[config.mk]
export PLATFORM = asap7
export DESIGN_NAME = prog_loader
export DESIGN_NICKNAME = d
export VERILOG_FILES = /design/src/rtl/prog_loader_pkg.sv /design/src/rtl/ldr_timeout.sv /design/src/rtl/prog_loader.sv
export SDC_FILE = /design/constraint.sdc
export NUM_CORES = 1
export LEC_CHECK = 0
export ABC_AREA = 1
export BUFFER_PORTS_ARGS = -buffer_cell BUFx2_ASAP7_75t_R
export CAP_MARGIN = 20
export CORE_ASPECT_RATIO = 0.8
export CORE_MARGIN = 1.5
export CORE_UTILIZATION = 40
export CORNER = WC
export CTS_CLUSTER_SIZE = 10
export DETAILED_ROUTE_END_ITERATION = 8
export HOLD_SLACK_MARGIN = 6.0
export SLEW_MARGIN = 5
export SYNTH_ARGS = -nofsm -noshare
export SYNTH_HDL_FRONTEND = slang
export SYNTH_SLANG_ARGS = --single-unit
[constraint.sdc]
# times in ps, capacitances in fF
create_clock -name clk -period 560 [get_ports clk]
set_input_delay 56 -clock clk [delete_from_list [all_inputs] [get_ports clk]]
set_output_delay 56 -clock clk [all_outputs]
set_load 5 [all_outputs]
[src/rtl/prog_loader_pkg.sv]
// Shared constants, state encoding and helpers for the boot-time program loader.
package prog_loader_pkg;

  localparam logic [7:0] LDR_SYNC    = 8'hA5;
  localparam logic [7:0] LDR_CMD_WIM = 8'h01;
  localparam logic [7:0] LDR_CMD_WDM = 8'h02;
  localparam logic [7:0] LDR_CMD_RUN = 8'h03;
  localparam logic [7:0] LDR_ACK     = 8'h06;
  localparam logic [7:0] LDR_NAK     = 8'h15;

  localparam int INSTR_MEM_SIZE = 1024;
  localparam int DATA_MEM_SIZE  = 1024;

  // Bit positions inside the sticky err vector {tmo, cmd, range, chk}
  localparam int ERR_TMO   = 3;
  localparam int ERR_CMD   = 2;
  localparam int ERR_RANGE = 1;
  localparam int ERR_CHK   = 0;

  typedef enum logic [3:0] {
    ST_IDLE   = 4'd0,
    ST_CMD    = 4'd1,
    ST_ADDR_H = 4'd2,
    ST_ADDR_L = 4'd3,
    ST_LEN_H  = 4'd4,
    ST_LEN_L  = 4'd5,
    ST_DATA   = 4'd6,
    ST_CHK    = 4'd7,
    ST_RESP   = 4'd8
  } ldr_state_e;

  function automatic logic is_known_cmd(input logic [7:0] c);
    return (c == LDR_CMD_WIM) || (c == LDR_CMD_WDM) || (c == LDR_CMD_RUN);
  endfunction

endpackage

[src/rtl/ldr_timeout.sv]
// Inter-byte idle watchdog: loadable down-counter with clear, enable and expire.
module ldr_timeout #(
  parameter int TIMEOUT_CYC = 100000
) (
  input  logic clk,
  input  logic rst_n,
  input  logic clr,
  input  logic en,
  output logic expire
);

  localparam int CW = $clog2(TIMEOUT_CYC + 1);
  localparam logic [CW-1:0] LOAD = CW'(TIMEOUT_CYC);

  logic [CW-1:0] cnt;

  // Held at LOAD while disabled, so the full budget restarts on every frame byte.
  always_ff @(posedge clk or negedge rst_n) begin
    if (!rst_n) begin
      cnt <= LOAD;
    end else if (clr || !en) begin
      cnt <= LOAD;
    end else if (cnt != '0) begin
      cnt <= cnt - CW'(1);
    end
  end

  assign expire = en && !clr && (cnt == CW'(1));

endmodule

[src/rtl/prog_loader.sv]
// Framed UART byte-stream loader into IM/DM; holds the CPU in reset until a good RUN frame.
// Optional status echo (ACK/NAK on tx_*) is built when LOADER_ECHO_EN is defined.
module prog_loader
  import prog_loader_pkg::*;
#(
  parameter int IM_SIZE     = INSTR_MEM_SIZE,
  parameter int DM_SIZE     = DATA_MEM_SIZE,
  parameter int ADDR_W      = 16,
  parameter int TIMEOUT_CYC = 100000
) (
  input  logic              clk,
  input  logic              rst_n,
  input  logic [7:0]        rx_data,
  input  logic              rx_valid,
  output logic              rx_ready,
  output logic [ADDR_W-1:0] mem_addr,
  output logic [7:0]        mem_wdata,
  output logic              im_we,
  output logic              dm_we,
  output logic              cpu_rst_n,
  output logic              busy,
  output logic              frame_done,
  output logic [3:0]        err,
  output logic [7:0]        tx_data,
  output logic              tx_valid,
  input  logic              tx_ready
);

  localparam logic [ADDR_W:0] IM_LIM = (ADDR_W+1)'(IM_SIZE);
  localparam logic [ADDR_W:0] DM_LIM = (ADDR_W+1)'(DM_SIZE);

  ldr_state_e        state;
  logic [7:0]        cmd;
  logic [ADDR_W-1:0] addr_cnt;
  logic              addr_sat;
  logic [ADDR_W-1:0] len_cnt;
  logic              len_nz;
  logic [7:0]        chk_acc;

  logic              acc;
  logic              tmo;
  logic              tmo_en;
  logic              is_wr;
  logic              in_range;
  logic              frame_end;
  logic [3:0]        err_set;
  logic [3:0]        err_next;
  logic [ADDR_W-1:0] len_shift;

  // Handshake: a byte transfers on a clock edge where rx_valid && rx_ready.
  assign rx_ready = (state != ST_RESP);
  assign busy     = (state != ST_IDLE);
  assign tmo_en   = (state != ST_IDLE) && (state != ST_RESP);

  ldr_timeout #(.TIMEOUT_CYC(TIMEOUT_CYC)) u_timeout (
    .clk    (clk),
    .rst_n  (rst_n),
    .clr    (acc),
    .en     (tmo_en),
    .expire (tmo)
  );

  always_comb begin
    acc       = rx_valid && rx_ready;
    is_wr     = (cmd == LDR_CMD_WIM) || (cmd == LDR_CMD_WDM);
    in_range  = !addr_sat &&
                ({1'b0, addr_cnt} < ((cmd == LDR_CMD_WIM) ? IM_LIM : DM_LIM));
    len_shift = {len_cnt[ADDR_W-9:0], rx_data};
    err_set   = '0;
    frame_end = tmo;
    if (tmo) err_set[ERR_TMO] = 1'b1;
    case (state)
      ST_CMD: begin
        if (acc && !is_known_cmd(rx_data)) begin
          err_set[ERR_CMD] = 1'b1;
          frame_end        = 1'b1;
        end
      end
      ST_DATA: begin
        if (acc && is_wr && !in_range) err_set[ERR_RANGE] = 1'b1;
      end
      ST_CHK: begin
        if (acc) begin
          frame_end = 1'b1;
          if (rx_data != chk_acc) err_set[ERR_CHK] = 1'b1;
          // RUN carrying a payload is malformed and must not release the CPU
          if ((cmd == LDR_CMD_RUN) && len_nz) err_set[ERR_CMD] = 1'b1;
        end
      end
      default: ;
    endcase
    err_next = err | err_set;
  end

  always_ff @(posedge clk or negedge rst_n) begin
    if (!rst_n) begin
      state      <= ST_IDLE;
      cmd        <= '0;
      addr_cnt   <= '0;
      addr_sat   <= 1'b0;
      len_cnt    <= '0;
      len_nz     <= 1'b0;
      chk_acc    <= '0;
      mem_addr   <= '0;
      mem_wdata  <= '0;
      im_we      <= 1'b0;
      dm_we      <= 1'b0;
      cpu_rst_n  <= 1'b0;
      frame_done <= 1'b0;
      err        <= '0;
`ifdef LOADER_ECHO_EN
      tx_valid   <= 1'b0;
      tx_data    <= '0;
`endif
    end else begin
      im_we      <= 1'b0;
      dm_we      <= 1'b0;
      frame_done <= 1'b0;
      err        <= err_next;
      case (state)
        ST_IDLE: begin
          if (acc && (rx_data == LDR_SYNC)) begin
            state   <= ST_CMD;
            err     <= '0;
            chk_acc <= '0;
          end
        end
        ST_CMD: begin
          if (acc) begin
            cmd     <= rx_data;
            chk_acc <= rx_data;
            state   <= ST_ADDR_H;
            if ((rx_data == LDR_CMD_WIM) || (rx_data == LDR_CMD_WDM)) cpu_rst_n <= 1'b0;
          end
        end
        ST_ADDR_H, ST_ADDR_L: begin
          if (acc) begin
            addr_cnt <= {addr_cnt[ADDR_W-9:0], rx_data};
            addr_sat <= 1'b0;
            chk_acc  <= chk_acc ^ rx_data;
            state    <= (state == ST_ADDR_H) ? ST_ADDR_L : ST_LEN_H;
          end
        end
        ST_LEN_H: begin
          if (acc) begin
            len_cnt <= len_shift;
            chk_acc <= chk_acc ^ rx_data;
            state   <= ST_LEN_L;
          end
        end
        ST_LEN_L: begin
          if (acc) begin
            len_cnt <= len_shift;
            len_nz  <= (len_shift != '0);
            chk_acc <= chk_acc ^ rx_data;
            state   <= (len_shift != '0) ? ST_DATA : ST_CHK;
          end
        end
        ST_DATA: begin
          if (acc) begin
            chk_acc <= chk_acc ^ rx_data;
            if (is_wr) begin
              mem_addr  <= addr_cnt;
              mem_wdata <= rx_data;
              if (in_range) begin
                im_we <= (cmd == LDR_CMD_WIM);
                dm_we <= (cmd == LDR_CMD_WDM);
              end
            end
            // Saturate rather than wrap so an overrun never lands on low memory
            if (addr_cnt == '1) addr_sat <= 1'b1;
            else                addr_cnt <= addr_cnt + ADDR_W'(1);
            len_cnt <= len_cnt - ADDR_W'(1);
            if (len_cnt == ADDR_W'(1)) state <= ST_CHK;
          end
        end
        ST_CHK: begin
          if (acc && (rx_data == chk_acc) && (cmd == LDR_CMD_RUN) && !len_nz)
            cpu_rst_n <= 1'b1;
        end
        ST_RESP: begin
`ifdef LOADER_ECHO_EN
          if (tx_ready) begin
            tx_valid <= 1'b0;
            tx_data  <= '0;
            state    <= ST_IDLE;
          end
`else
          state <= ST_IDLE;
`endif
        end
        default: state <= ST_IDLE;
      endcase
      if (frame_end) begin
        frame_done <= 1'b1;
`ifdef LOADER_ECHO_EN
        state    <= ST_RESP;
        tx_valid <= 1'b1;
        tx_data  <= (err_next == 4'b0000) ? LDR_ACK : LDR_NAK;
`else
        state    <= ST_IDLE;
`endif
      end
    end
  end

`ifndef LOADER_ECHO_EN
  logic unused_tx_ready;
  assign unused_tx_ready = tx_ready;
  assign tx_valid = 1'b0;
  assign tx_data  = '0;
`endif

endmodule

[asap7_excerpts/config.mk]
# From asap7/config.mk (excerpt)
# The design's config.mk overrides what is set with ?=.
export DONT_USE_CELLS          = *x1p*_ASAP7* *xp*_ASAP7*
export DONT_USE_CELLS          += SDF* ICG*
export MIN_ROUTING_LAYER       ?= M2
export MIN_CLK_ROUTING_LAYER   ?= M4
export MAX_ROUTING_LAYER       ?= M7
[asap7_excerpts/tech.lef]
# From asap7/lef/asap7_tech_1x_201209.lef (excerpt)
LAYER M2
  TYPE ROUTING ;
  DIRECTION HORIZONTAL ;
  WIDTH 0.018 ;
  PITCH 0.045 0.036 ;
END M2
LAYER M3
  TYPE ROUTING ;
  DIRECTION VERTICAL ;
  PITCH 0.036 ;
  WIDTH 0.018 ;
END M3
LAYER M4
  TYPE ROUTING ;
  DIRECTION HORIZONTAL ;
  PITCH 0.048 ;
  WIDTH 0.024 ;
END M4
LAYER M5
  TYPE ROUTING ;
  DIRECTION VERTICAL ;
  PITCH 0.048 ;
  WIDTH 0.024 ;
END M5
LAYER M6
  TYPE ROUTING ;
  DIRECTION HORIZONTAL ;
  PITCH 0.064 ;
  WIDTH 0.032 ;
END M6
LAYER M7
  TYPE ROUTING ;
  DIRECTION VERTICAL ;
  PITCH 0.064 ;
  WIDTH 0.032 ;
  TYPE ROUTING ;
  DIRECTION VERTICAL ;
END M7
# From asap7/lef/asap7sc7p5t_28_R_1x_220121a.lef (excerpt)
SITE asap7sc7p5t
  CLASS CORE ;
  SIZE 0.054 BY 0.270 ;
END asap7sc7p5t
[asap7_excerpts/setRC.tcl]
# From asap7/setRC.tcl (excerpt)
# kohm/um and fF/um, for estimates until the routed wires are extracted.
set_layer_rc -layer M2 -resistance 4.62311E-02 -capacitance 1.84542E-01
set_layer_rc -layer M3 -resistance 3.63251E-02 -capacitance 1.53955E-01
set_layer_rc -layer M4 -resistance 2.03083E-02 -capacitance 1.89434E-01
set_layer_rc -layer M5 -resistance 1.93005E-02 -capacitance 1.71593E-01
set_layer_rc -layer M6 -resistance 1.18619E-02 -capacitance 1.76146E-01
set_layer_rc -layer M7 -resistance 1.25311E-02 -capacitance 1.47030E-01
set_wire_rc -signal -resistance 3.23151E-02 -capacitance 1.73323E-01
set_wire_rc -clock -resistance 5.13971E-02 -capacitance 1.44549E-01
[asap7_excerpts/cells.lib]
/* An excerpt, not the whole library; the values are those that the flow read. It holds, for a
   selection of cell families, the type with the most total area after synthesis of the first run.
   It also covers part of the worst setup path after synthesis of the first run. Some of that path's
   arcs have their delay table, in full. All files have the units and conditions of the first.
   Everything else is left out. */
/* asap7/lib/NLDM/asap7sc7p5t_AO_RVT_SS_nldm_211120.lib.gz */
library (asap7sc7p5t_AO_RVT_SS_nldm_211120) {
  delay_model : table_lookup;
  capacitive_load_unit (1,ff);
  leakage_power_unit : "1pW";
  time_unit : "1ps";
  voltage_unit : "1V";
  nom_temperature : 100;
  nom_voltage : 0.63;
  operating_conditions (PVT_0P63V_100C) {
    process : 1;
    temperature : 100;
    voltage : 0.63;
  }
  cell (AO21x1_ASAP7_75t_R) {
    area : 0.08748;
    leakage_power () {
      value : 1595.57;
    }
    pin (Y) {
      direction : output;
      function : "(A1 * A2) + (B)";
    }
    pin (A1) {
      direction : input;
      capacitance : 0.514506;
    }
    pin (A2) {
      direction : input;
      capacitance : 0.528252;
    }
    pin (B) {
      direction : input;
      capacitance : 0.529141;
    }
  }
}
/* asap7/lib/NLDM/asap7sc7p5t_INVBUF_RVT_SS_nldm_220122.lib.gz */
library (asap7sc7p5t_INVBUF_RVT_SS_nldm_211120) {
  lu_table_template (delay_template_7x7_x1) {
    variable_1 : input_net_transition;
    variable_2 : total_output_net_capacitance;
  }
  cell (INVx2_ASAP7_75t_R) {
    area : 0.05832;
    pin (Y) {
      direction : output;
      function : "!A";
      timing () {
        related_pin : "A";
        timing_sense : negative_unate;
        timing_type : combinational;
        cell_fall (delay_template_7x7_x1) {
          index_1 ("5, 10, 20, 40, 80, 160, 320");
          index_2 ("1.44, 2.88, 5.76, 11.52, 23.04, 46.08, 92.16");
          values ( \
            "7.64839, 11.1772, 18.1694, 32.1173, 59.9632, 115.725, 227.122", \
            "9.46342, 13.0007, 20.0403, 33.9318, 61.8148, 117.44, 228.859", \
            "12.669, 16.7959, 23.8112, 37.7325, 65.6073, 121.241, 232.515", \
            "17.0873, 22.8326, 31.5101, 45.5291, 73.4547, 129.268, 240.304", \
            "23.0666, 31.2309, 43.3065, 60.842, 88.9141, 143.928, 254.577", \
            "31.041, 42.288, 59.2652, 84.1483, 119.386, 175.811, 286.956", \
            "41.5641, 57.5085, 81.2322, 115.708, 165.692, 236.708, 349.171" \
          );
        }
      }
    }
    pin (A) {
      direction : input;
      capacitance : 1.10936;
    }
  }
}
/* asap7/lib/NLDM/asap7sc7p5t_SEQ_RVT_SS_nldm_220123.lib */
library (asap7sc7p5t_SEQ_RVT_SS_nldm_220123) {
  cell (DFFASRHQNx1_ASAP7_75t_R) {
    area : 0.37908;
    leakage_power () {
      value : 4004.39;
    }
    pin (QN) {
      direction : output;
      function : "IQN";
    }
    pin (CLK) {
      direction : input;
      capacitance : 0.433982;
    }
    pin (D) {
      direction : input;
      capacitance : 0.527811;
    }
    pin (RESETN) {
      direction : input;
      capacitance : 0.704025;
    }
    pin (SETN) {
      direction : input;
      capacitance : 1.02641;
    }
    ff (IQN,IQNN) {
      clear : "!SETN";
      clocked_on : "CLK";
      next_state : "!D";
      preset : "!RESETN";
    }
  }
}
/* asap7/lib/NLDM/asap7sc7p5t_SIMPLE_RVT_SS_nldm_211120.lib.gz */
library (asap7sc7p5t_SIMPLE_RVT_SS_nldm_211120) {
  lu_table_template (delay_template_7x7_x1) {
    variable_1 : input_net_transition;
    variable_2 : total_output_net_capacitance;
  }
  cell (NAND2x1_ASAP7_75t_R) {
    area : 0.08748;
    leakage_power () {
      value : 1019.9;
    }
    pin (Y) {
      direction : output;
      function : "(!A) + (!B)";
    }
    pin (A) {
      direction : input;
      capacitance : 0.924899;
    }
    pin (B) {
      direction : input;
      capacitance : 0.924444;
    }
  }
  cell (NOR2x1_ASAP7_75t_R) {
    area : 0.08748;
    leakage_power () {
      value : 1352.53;
    }
    pin (Y) {
      direction : output;
      function : "(!A * !B)";
      timing () {
        related_pin : "B";
        timing_sense : negative_unate;
        timing_type : combinational;
        cell_fall (delay_template_7x7_x1) {
          index_1 ("5, 10, 20, 40, 80, 160, 320");
          index_2 ("0.72, 1.44, 2.88, 5.76, 11.52, 23.04, 46.08");
          values ( \
            "10.1934, 13.9223, 20.9734, 34.9962, 62.8774, 118.555, 229.875", \
            "11.8605, 15.5936, 22.746, 36.7519, 64.6009, 120.45, 231.687", \
            "15.4593, 19.281, 26.4083, 40.5106, 68.3756, 124.102, 235.211", \
            "20.5977, 25.8017, 33.9297, 48.0459, 75.9674, 131.651, 242.712", \
            "27.8939, 35.2207, 46.3748, 63.4005, 91.3216, 146.939, 257.706", \
            "38.4387, 48.4326, 64.1508, 87.6635, 122.453, 178.686, 287.481", \
            "53.7454, 67.3051, 89.0294, 120.683, 169.392, 239.551, 352.34" \
          );
        }
      }
    }
    pin (A) {
      direction : input;
      capacitance : 0.940205;
    }
    pin (B) {
      direction : input;
      capacitance : 0.955654;
    }
  }
}
## The excerpt's cells in the synthesized netlist of the first run

Cells by type:

| cell type | number | total area (sq um) |
|---|---|---|
| DFFASRHQNx1 | 102 | 38.666 |
| NOR2x1 | 107 | 9.360 |
| NAND2x1 | 79 | 6.911 |
| AO21x1 | 67 | 5.861 |
| INVx2 | 3 | 0.175 |
| other types (30) | 382 | 35.794 |
| all cells | 740 | 96.767 |

## Cell delays on the worst setup path before layout of the first run

No wires, ideal clock.

| start of the path | value |
|---|---|
| path kind | reg2reg |
| launch clock arrival | 0.0 ps |

Arcs:

| cell type | arc | edges | input transition (ps) | fanout | output load (fF) | arc delay (ps) |
|---|---|---|---|---|---|---|
| DFFASRHQNx1 | CLK -> QN | rise -> fall | 0.0 | 4 | 3.98 | 109.9 |
| INVx3 | A -> Y | fall -> rise | 70.4 | 6 | 5.01 | 35.3 |
| AND3x1 | A -> Y | rise -> rise | 42.5 | 1 | 1.12 | 46.1 |
| BUFx6f | A -> Y | rise -> rise | 26.1 | 6 | 4.29 | 29.9 |
| INVx2 | A -> Y | rise -> fall | 16.8 | 6 | 4.45 | 19.4 |
| AOI21x1 | B -> Y | fall -> rise | 24.9 | 4 | 3.56 | 39.4 |
| NOR2x1 | B -> Y | rise -> fall | 61.6 | 2 | 1.43 | 30.8 |
| AOI21x1 | A2 -> Y | fall -> rise | 30.8 | 5 | 4.10 | 43.1 |
| BUFx3 | A -> Y | rise -> rise | 80.2 | 10 | 8.99 | 61.5 |
| NAND2x1 | B -> Y | rise -> fall | 49.7 | 1 | 1.17 | 22.2 |
| OAI21x1 | B -> Y | fall -> rise | 24.8 | 1 | 0.53 | 13.3 |

| end of the path | value |
|---|---|
| arrival | 450.9 ps |
| required time | 522.6 ps |
| setup slack | 71.7 ps |

==> impl_metrics.ini, run 1 <==
[status]
status = finished, final reports clean

[cts]
clock-sinks = 102
path_clk_slew_ps = 49
numCtsBuffers = 9
worstSkewPairLatency_ps = 102
cts_tree = done
cts-resized-gates = 0
clk_path_buf_depth = 2
cts-htree-levels = 3
root_buffer = BUFx4

[place]
gp_congestion = 0.583
place_ws_ps = 38.5
dpl.hpwl_mm = 1.46
placed_cell_area_um2 = 107
port_buffers = 43

[timing]
fin_skew_ps = 9.22
max_freq_mhz = 1870
hold_slack_ps = 10.3
setup_ws_ps = 26.2
setup_violations = 0
worst_pin_slew_ps = 225
fin_crit_sh_pct = 95.3
fin_crit_ps = 534
hold_viol_final = 0
drv_slew = 0
max_slew_margin_pct = 29.6
rsz0062_at_grt = false
finalSetupTns_ps = 0

[logic_synthesis]
async_flop_share_pct = 100
ys_top_cells_by_area = DFFASRHQNx1 40%, NOR2x1 9.7%, NAND2x1 7.1%, AO21x1 6.1%, OAI21x1 5.3%
yosysTopAreaCell = DFFASRHQNx1
yosysWarnings = 1
syn_area_um2 = 96.8
synthFlopType = DFFASRHQNx1
ys_seq_area_share_pct = 40.0
synthesis.instances = 740
ys_types = 35
yosys_register_bits = 102
yosysTopAreaCellShare_pct = 40.0
syn-mean-instance-area_um2 = 0.131

[finish]
fin_nets = 906
final_area_um2 = 109
final_common_cell = INVx1
layout_common_cells = 115 x INVx1, 107 x NOR2x1, 103 x TIEHIx1, 102 x DFFASRHQNx1, 79 x NAND2x1
nFillCells = 1308
diodes = 0
multi_input_area_um2 = 49.1
area_delta_synth_final_pct = 12.3
drive_gt1_share_pct = 18.5
seqCellArea_um2 = 38.7

[die]
die_area_um2 = 345
fp.coreArea_um2 = 239
initial_core_util_pct = 40.5
rows = 51
io_pins = 55
die_h_um = 16.9
die-width_um = 20.4

[critical_path]
regToRegStartpoint = state[2]$_DFFE_PN0P_
crit_chain = NAND2x1 > BUFx2 > NOR2x1 > INVx1 > BUFx2
crit_arrival_ps = 478
critical_path.max_stage_delay_ps = 128
start_kind = register
path_class = reg2out
critPathBufInv = 3
crit_fanout = 9
worstPathRequired_ps = 504
cpMostUsedCell = BUFx2
cp-end-kind = output port
cp_slowest_cell = DFFASRHQNx1
critPathTopFamily = buffers and inverters
r2r_cells = 9
ff2ff_setup_slack_ps = 29
r2r_end = addr_cnt[1]$_DFFE_PN0P_

[route]
drc = 0
num_vias = 6475
ant_nets = 0
post_drt_wl_per_cell_um = 1.87
wirelength_mm = 1.87
drt_first_pass_iters = 3
drtIter0Drc = 117
avgViaCountPerCell = 6.47

[power_and_ir_drop]
powerDensity_nw_per_um2 = 6880
leakage_nw = 1010
ir_drop_uv = 2160

[global_routing]
grt_max_degree = 58
grt_pass1_wl_mm = 2.96
grt_usage_pct = 6.79
grt_pass1_vias = 5686
globalRouteOverflowTotal = 0

[job]
cap_violations = 0

[worst_hold_path]
hp-class = in2async
[per-layer routing]
metal  track usage, %  wire length (um)
M7                  0                 0
M6                  0                 0
M5               1.44                37
M4               1.91               138
M3               12.1               825
M2               18.0               873
[worst register-to-register path, stage by stage, from the launching register on]
cell         delay, ps
DFFASRHQNx1        128
INVx3               39
AND3x1              57
INVx2               32
AOI21x1             46
NOR2x1              35
AOI21x1             30
BUFx2               80
NAND2x1             36
OAI21x1             17
[synth_stat cells (2+ instances only)]
cell type and count:
OAI22x1 6, OA21x2 6, NAND2x1 79, INVx3 2, AND3x1 15, AND2x2 29
BUFx2 33, BUFx3 10, OR2x2 4, DFFASRHQNx1 102, NOR2x2 2, NOR2x1 107
NOR3x1 10, AO32x1 3, AOI211x1 10, OR3x1 5, XOR2x2 22, OAI21x1 44
AO21x1 67, AND4x1 7, AO22x1 8, AOI21x1 21, NAND3x1 16, BUFx6f 2
INVx1 115, AOI22x1 4, INVx2 3
[through the flow]
step | utilization (%) | total power [mW] | instances
2_1_floorplan | - | 0.609 | 850
3_5_place_dp | 44.7 | 0.659 | 984
4_1_cts | 45.5 | 0.752 | 1001
5_1_grt | 45.5 | 0.783 | 1001
6_report | 45.5 | 0.748 | 1001
3_3_place_gp | 44.7 | 0.657 | 984
[worst max path at each step]
stage                     cells past startpoint  slack, ps                      end                  from
after floorplan                              10         72  addr_cnt[3]$_DFFE_PN0P_  state[2]$_DFFE_PN0P_
after global placement                        9         50  addr_cnt[0]$_DFFE_PN0P_  state[2]$_DFFE_PN0P_
after detailed placement                      9         38  addr_cnt[5]$_DFFE_PN0P_  state[2]$_DFFE_PN0P_
after CTS                                     5         23                     busy  state[2]$_DFFE_PN0P_
after global routing                          5          2                     busy  state[2]$_DFFE_PN0P_
final                                         5         26                     busy  state[2]$_DFFE_PN0P_
[flip-flops by register name, summed over array words and instances (netlist names), 3 cells and up]
| name | count |
|---|---|
| len_cnt | 16 |
| mem_wdata | 8 |
| chk_acc | 8 |
| mem_addr | 16 |
| u_timeout.cnt | 17 |
| err | 4 |
| addr_cnt | 16 |
| cmd | 8 |
| state | 3 |
[power breakdown]
group | total, mW | switching, mW | leakage [nW] | internal [mW]
Clock | 0.0944 | 0.0598 | 28.4 | 0.0346
Combinational | 0.388 | 0.229 | 754 | 0.158
Sequential | 0.266 | 0.0516 | 225 | 0.214
Total | 0.748 | 0.340 | 1010 | 0.407
[kinds of logic (layout without fill, tap and decap cells)]
| kind of cell | Yosys count | count (layout) | synth area share, % |
|---|---|---|---|
| compound gates | 172 | 172 | 19.7 |
| flops | 102 | 102 | 40.0 |
| buf+inv | 165 | 214 | 9.22 |
| xor+xnor | 23 | 23 | 3.81 |
| simple gates | 276 | 276 | 27.2 |
| other cells | 2 | 112 | 0.0904 |
[timing repair]
action | 4_1_cts | 5_1_grt
hold buffers | 1 | 0
setup buffers | 0 | 0
hold endpoints to repair | 49 | 0
[final cells by class]
type,instances,area share [%]
multi-input combinational,471,45.2
sequential,102,35.6
timing repair buffer,78,5.34
inverter,120,4.92
tie,112,4.51
tap,102,2.74
clock buffer,11,1.10
clock inverter,5,0.657
No activity file was read; power rests on OpenSTA's default activity.
==> run 2: changes to the inputs <==
--- a/config.mk
+++ b/config.mk
@@ -7,3 +7,2 @@
 export LEC_CHECK = 0
-export ABC_AREA = 1
 export BUFFER_PORTS_ARGS = -buffer_cell BUFx2_ASAP7_75t_R
@@ -16,3 +15,3 @@
 export DETAILED_ROUTE_END_ITERATION = 8
-export HOLD_SLACK_MARGIN = 6.0
+export HOLD_SLACK_MARGIN = 10.0
 export SLEW_MARGIN = 5
--- a/constraint.sdc
+++ b/constraint.sdc
@@ -4,2 +4,2 @@
 set_output_delay 56 -clock clk [all_outputs]
-set_load 5 [all_outputs]
+set_load 10 [all_outputs]
==> impl_metrics.ini, run 2 <==
[logic_synthesis]
syn-mean-instance-area_um2 = 0.137
yosysTopAreaCellShare_pct = 43.6
syn_area_um2 = 88.7
ys_seq_area_share_pct = 43.6
ys_types = 34
synth.cells.most_frequent = 102 x DFFASRHQNx1, 86 x AO21x1, 75 x INVx1, 52 x BUFx2, 37 x OA21x2
yosysWarnings = 1
synthesis.instances = 647
ys_top_cells_by_area = DFFASRHQNx1 44%, AO21x1 8.5%, BUFx2 4.3%, OA21x2 4.3%, INVx1 3.7%
yosysMostFrequentCell = DFFASRHQNx1
yosysTopAreaCell = DFFASRHQNx1
synthFlopType = DFFASRHQNx1
async_flop_share_pct = 100
yosys_register_bits = 102

[cts]
root_buffer = BUFx4
cts-htree-levels = 3
path_clk_slew_ps = 48
cts_tree = done
clock-sinks = 102
numCtsBuffers = 9
cts_setup_buffers = 0
worstSkewPairLatency_ps = 102
clk_path_buf_depth = 2

[finish]
final_area_um2 = 100
diodes = 0
area_delta_synth_final_pct = 12.8
finalNonFillerCells = 897
regMostFlops = u_timeout.cnt
nFillCells = 1130
fin_nets = 808
final_common_cell = TIEHIx1
largest_reg_flops = 17
layout_common_cells = 103 x TIEHIx1, 102 x DFFASRHQNx1, 86 x AO21x1, 81 x BUFx2, 75 x INVx1
drive_gt1_share_pct = 26.2

[die]
io_pins = 55
die-width_um = 19.6
rows = 48
fp.coreArea_um2 = 216
die_h_um = 16.3
die_area_um2 = 321
initial_core_util_pct = 41.1

[route]
post_drt_wl_per_cell_um = 2.22
drtIter0Drc = 178
num_vias = 6652
avgViaCountPerCell = 7.42
drc = 0
ant_nets = 0
wirelength_mm = 1.99
drt_first_pass_iters = 4

[global_routing]
grt_max_degree = 54
grt_pass1_vias = 5830
globalRouteOverflowTotal = 0
grt_usage_pct = 7.50
grt_pass1_wl_mm = 3.10

[timing]
rsz0062_at_grt = false
finalSetupTns_ps = 0
max_slew_margin_pct = 38.9
hold_viol_final = 0
worst_pin_slew_ps = 196
fin_crit_sh_pct = 92.6
setup_violations = 0
fin_skew_ps = 8.15
fin_crit_ps = 518
drv_slew = 0
max_freq_mhz = 1930

[critical_path]
r2r_end = addr_cnt[5]$_DFFE_PN0P_
start_kind = register
path_class = reg2out
crit_fanout = 12
cp-end-kind = output port
regToRegStartpoint = addr_cnt[6]$_DFFE_PN0P_
worstPathRequired_ps = 504
ff2ff_setup_slack_ps = 52
r2r_cells = 6
crit_arrival_ps = 462

[place]
placed_cell_area_um2 = 97.4
placedCellCount = 870
port_buffers = 43
dpl.hpwl_mm = 1.45
gp_congestion = 0.577

[power_and_ir_drop]
powerDensity_nw_per_um2 = 8410
leakage_nw = 952
ir_drop_uv = 3510

[status]
status = finished, final reports clean

[worst_hold_path]
hp-class = in2async

[job]
cap_violations = 0
==> run 2: cell count changes after synthesis, moves of 19 or more <==
cell | before | now
NOR2x1 | 107 | 25
NAND2x1 | 79 | 28
INVx1 | 115 | 75
OAI21x1 | 44 | 8
OA21x2 | 6 | 37
AND4x1 | 7 | 28
AO21x1 | 67 | 86
BUFx2 | 33 | 52
==> run 2: cells by family after synthesis <==
group | share of synthesized area (%)
compound gates | 24.0
simple gates | 19.8
buf+inv | 8.90
flops | 43.6
xor+xnor | 3.62
other cells | 0.0987
==> run 2: how the worst max path moves through the flow <==
stage                            start                        to  cells past startpoint
3_5_place_dp   addr_cnt[6]$_DFFE_PN0P_   addr_cnt[5]$_DFFE_PN0P_                      6
3_3_place_gp   addr_cnt[6]$_DFFE_PN0P_   addr_cnt[5]$_DFFE_PN0P_                      6
5_1_grt           state[2]$_DFFE_PN0P_                      busy                      3
6_report          state[2]$_DFFE_PN0P_                      busy                      3
4_1_cts           state[2]$_DFFE_PN0P_                      busy                      3
2_1_floorplan  addr_cnt[2]$_DFFE_PN0P_  addr_cnt[13]$_DFFE_PN0P_                      6
==> run 2: stage by stage <==
stage / util, % / hold WS (ps) / setup slack, ps / power, mW
after floorplan: - / 13.2 / 104 / 0.685
after global placement: 45.2 / 88.2 / 63.0 / 0.738
after detailed placement: 45.2 / 89.3 / 58.5 / 0.743
after CTS: 46.4 / 24.9 / 35.6 / 0.841
after global routing: 46.4 / 22.8 / 16.8 / 0.872
final: 46.4 / 21.9 / 41.5 / 0.841
==> run 2: per-layer routing <==
metal  track usage (%)  routed length [um]  vias up
M1                   -                   -     2428
M2                19.0                 849     3775
M3                14.1                 925      415
M4                2.03                 186       34
M5                1.44                  26        0
M6                   0                   0        0
M7                   0                   0        -
==> run 2: repair_timing <==
item / in CTS / in global routing
hold endpoints to repair: 54 / 0
gates resized for setup: 0 / 0
hold buffers: 11 / 0
==> run 2: cell type report <==
type	count	area (um^2)	area share, %
tap	96	2.80	2.80
sequential	102	38.7	38.7
timing repair buffer	86	6.47	6.47
tie	112	4.90	4.90
multi-input combinational	409	42.0	42.0
clock inverter	5	0.496	0.496
inverter	76	3.34	3.34
clock buffer	11	1.30	1.30
==> run 2: critical path, cell delays in order (launching register included) <==
cell         delay [ps]
DFFASRHQNx1         148
NAND3x1              65
BUFx2                72
BUFx2                76
==> run 2: power by group <==
| part | internal [mW] | switching (mW) |
|---|---|---|
| registers | 0.234 | 0.0550 |
| clock network | 0.0378 | 0.0599 |
| logic | 0.189 | 0.264 |
==> run 3: changes to the inputs <==
Settings changed: CORE_UTILIZATION 40 to 60, PLACE_DENSITY set to 0.82.
==> impl_metrics.ini, run 3 (synthesis results as in run 2) <==
[timing]
fin_skew_ps = 7.71
max_freq_mhz = 1910
worst_pin_slew_ps = 231
setup_violations = 0
setup_ws_ps = 37.5
rsz0062_at_grt = false
hold_viol_final = 0
max_slew_margin_pct = 27.7
hold_slack_ps = 25.7
drv_slew = 0
finalSetupTns_ps = 0
fin_crit_sh_pct = 93.3
fin_crit_ps = 523

[finish]
drive_gt1_share_pct = 25.0
regMostFlops = u_timeout.cnt
final_common_cell = TIEHIx1
diodes = 0
fin_nets = 795
final_area_um2 = 98.5
area_delta_synth_final_pct = 11.1
nFillCells = 733
seqCellArea_um2 = 38.7
layout_common_cells = 103 x TIEHIx1, 102 x DFFASRHQNx1, 86 x AO21x1, 75 x INVx1, 68 x BUFx2
largest_reg_flops = 17
multi_input_area_um2 = 42.0

[route]
post_drt_wl_per_cell_um = 2.12
ant_nets = 0
wl_m4_um = 254
drt-m2-wl_um = 657
wirelength_mm = 1.84
drtIter0Drc = 193
drt_first_pass_iters = 4
num_vias = 6658
drc = 0
wl_m3_um = 891
avgViaCountPerCell = 7.69

[place]
placed_cell_area_um2 = 96.0
gp_congestion = 0.562
dpl.hpwl_mm = 1.31
port_buffers = 43
place_ws_ps = 62.6

[critical_path]
crit_arrival_ps = 467
cp-end-kind = output port
crit_chain = NAND3x1 > BUFx2 > BUFx2
critical_path.max_stage_delay_ps = 148
ff2ff_setup_slack_ps = 44
worstPathRequired_ps = 504
cpMostUsedCell = BUFx2
start_kind = register
crit_fanout = 13
worstSetupPathDepth = 3
path_class = reg2out
r2r_end = err[2]$_DFF_PN0_
endpoint = busy
critPathBufInv = 2
cp-startpoint = state[1]$_DFFE_PN0P_
cp_slowest_cell = DFFASRHQNx1
r2r_cells = 6
regToRegStartpoint = state[2]$_DFFE_PN0P_
critPathTopFamily = flip-flops

[die]
rows = 39
initial_core_util_pct = 62.1
die_h_um = 13.9
fp.coreArea_um2 = 143
die_area_um2 = 230
die-width_um = 16.6
io_pins = 55

[power_and_ir_drop]
powerDensity_nw_per_um2 = 8420
clkPwrFrac_pct = 11.7
power_frac_seq_pct = 35.8
p_sw_uw = 371
ir_drop_uv = 2770
sw_frac_of_total_pct = 44.7
leakage_nw = 938
combPwrFrac_pct = 52.5
total_power_uw = 829
p_int_uw = 457

[status]
status = finished, final reports clean

[global_routing]
grt_usage_pct = 9.56
grt_pass1_wl_mm = 2.93
grt_max_degree = 55
grt_pass1_vias = 5875
globalRouteOverflowTotal = 0

[cts]
cts_setup_buffers = 0
cts-htree-levels = 3
numCtsBuffers = 9
cts-resized-gates = 0
clock-sinks = 102
worstSkewPairLatency_ps = 101
cts_tree = done
ctsHoldBuffers = 5
clk_path_buf_depth = 2
root_buffer = BUFx4
path_clk_slew_ps = 46

[worst_hold_path]
hp-class = in2async

[job]
cap_violations = 0
[run 3: changes by cell type in the layout (fill, tap and decap cells not counted)]
cell	delta
BUFx2	-13
BUFx8	+1
INVx3	+1
INVx6	-2
[run 3: layout make-up]
cell class	count	share of cell area (%)
clock buffers	12	1.49
clock inverters	4	0.340
inverters	76	3.39
multi-input cells	409	42.6
flip-flops and latches	102	39.2
well taps	78	2.31
tie cells	112	4.97
repair buffers	73	5.61
[run 3: how the worst min path moves through the flow]
stage,from,endpoint,slack [ps],depth (start not counted)
2_1_floorplan,rst_n,u_timeout.cnt[10]$_DFFE_PN1P_,13,0
3_3_place_gp,len_nz$_DFFE_PN0P_,len_nz$_DFFE_PN0P_,89,1
3_5_place_dp,len_nz$_DFFE_PN0P_,len_nz$_DFFE_PN0P_,89,1
4_1_cts,rx_data[0],cmd[0]$_DFFE_PN0P_,10,2
5_1_grt,rx_data[2],cmd[2]$_DFFE_PN0P_,27,3
6_report,rst_n,mem_addr[3]$_DFFE_PN0P_,26,3
[run 3: tightest hold or removal path, stage by stage]
cell and delay, ps:
BUFx2 19, BUFx2 23, BUFx4 87
[run 3: through the flow]
step	util, %	std cells
finish	69.0	866
global route	69.0	866
CTS	68.8	861
detailed placement	67.3	840
global placement	67.3	840
floorplan	-	757
[run 3: power by group through the flow]
stage	registers (mW)	clock network [mW]	logic (mW)
2_1_floorplan	0.290	0	0.395
5_1_grt	0.301	0.103	0.452
3_5_place_dp	0.300	0	0.429
3_3_place_gp	0.298	0	0.422
6_report	0.297	0.0974	0.435
4_1_cts	0.296	0.0979	0.431
[run 3: routing by layer]
layer	part of all wire, %	GRT usage (%)	vias to the layer above
M4	14	3.25	50
M6	0	0	0
M7	0	0	-
M1	-	-	2402
M2	36	23.1	3667
M3	48	18.6	539
M5	2.0	1.90	0
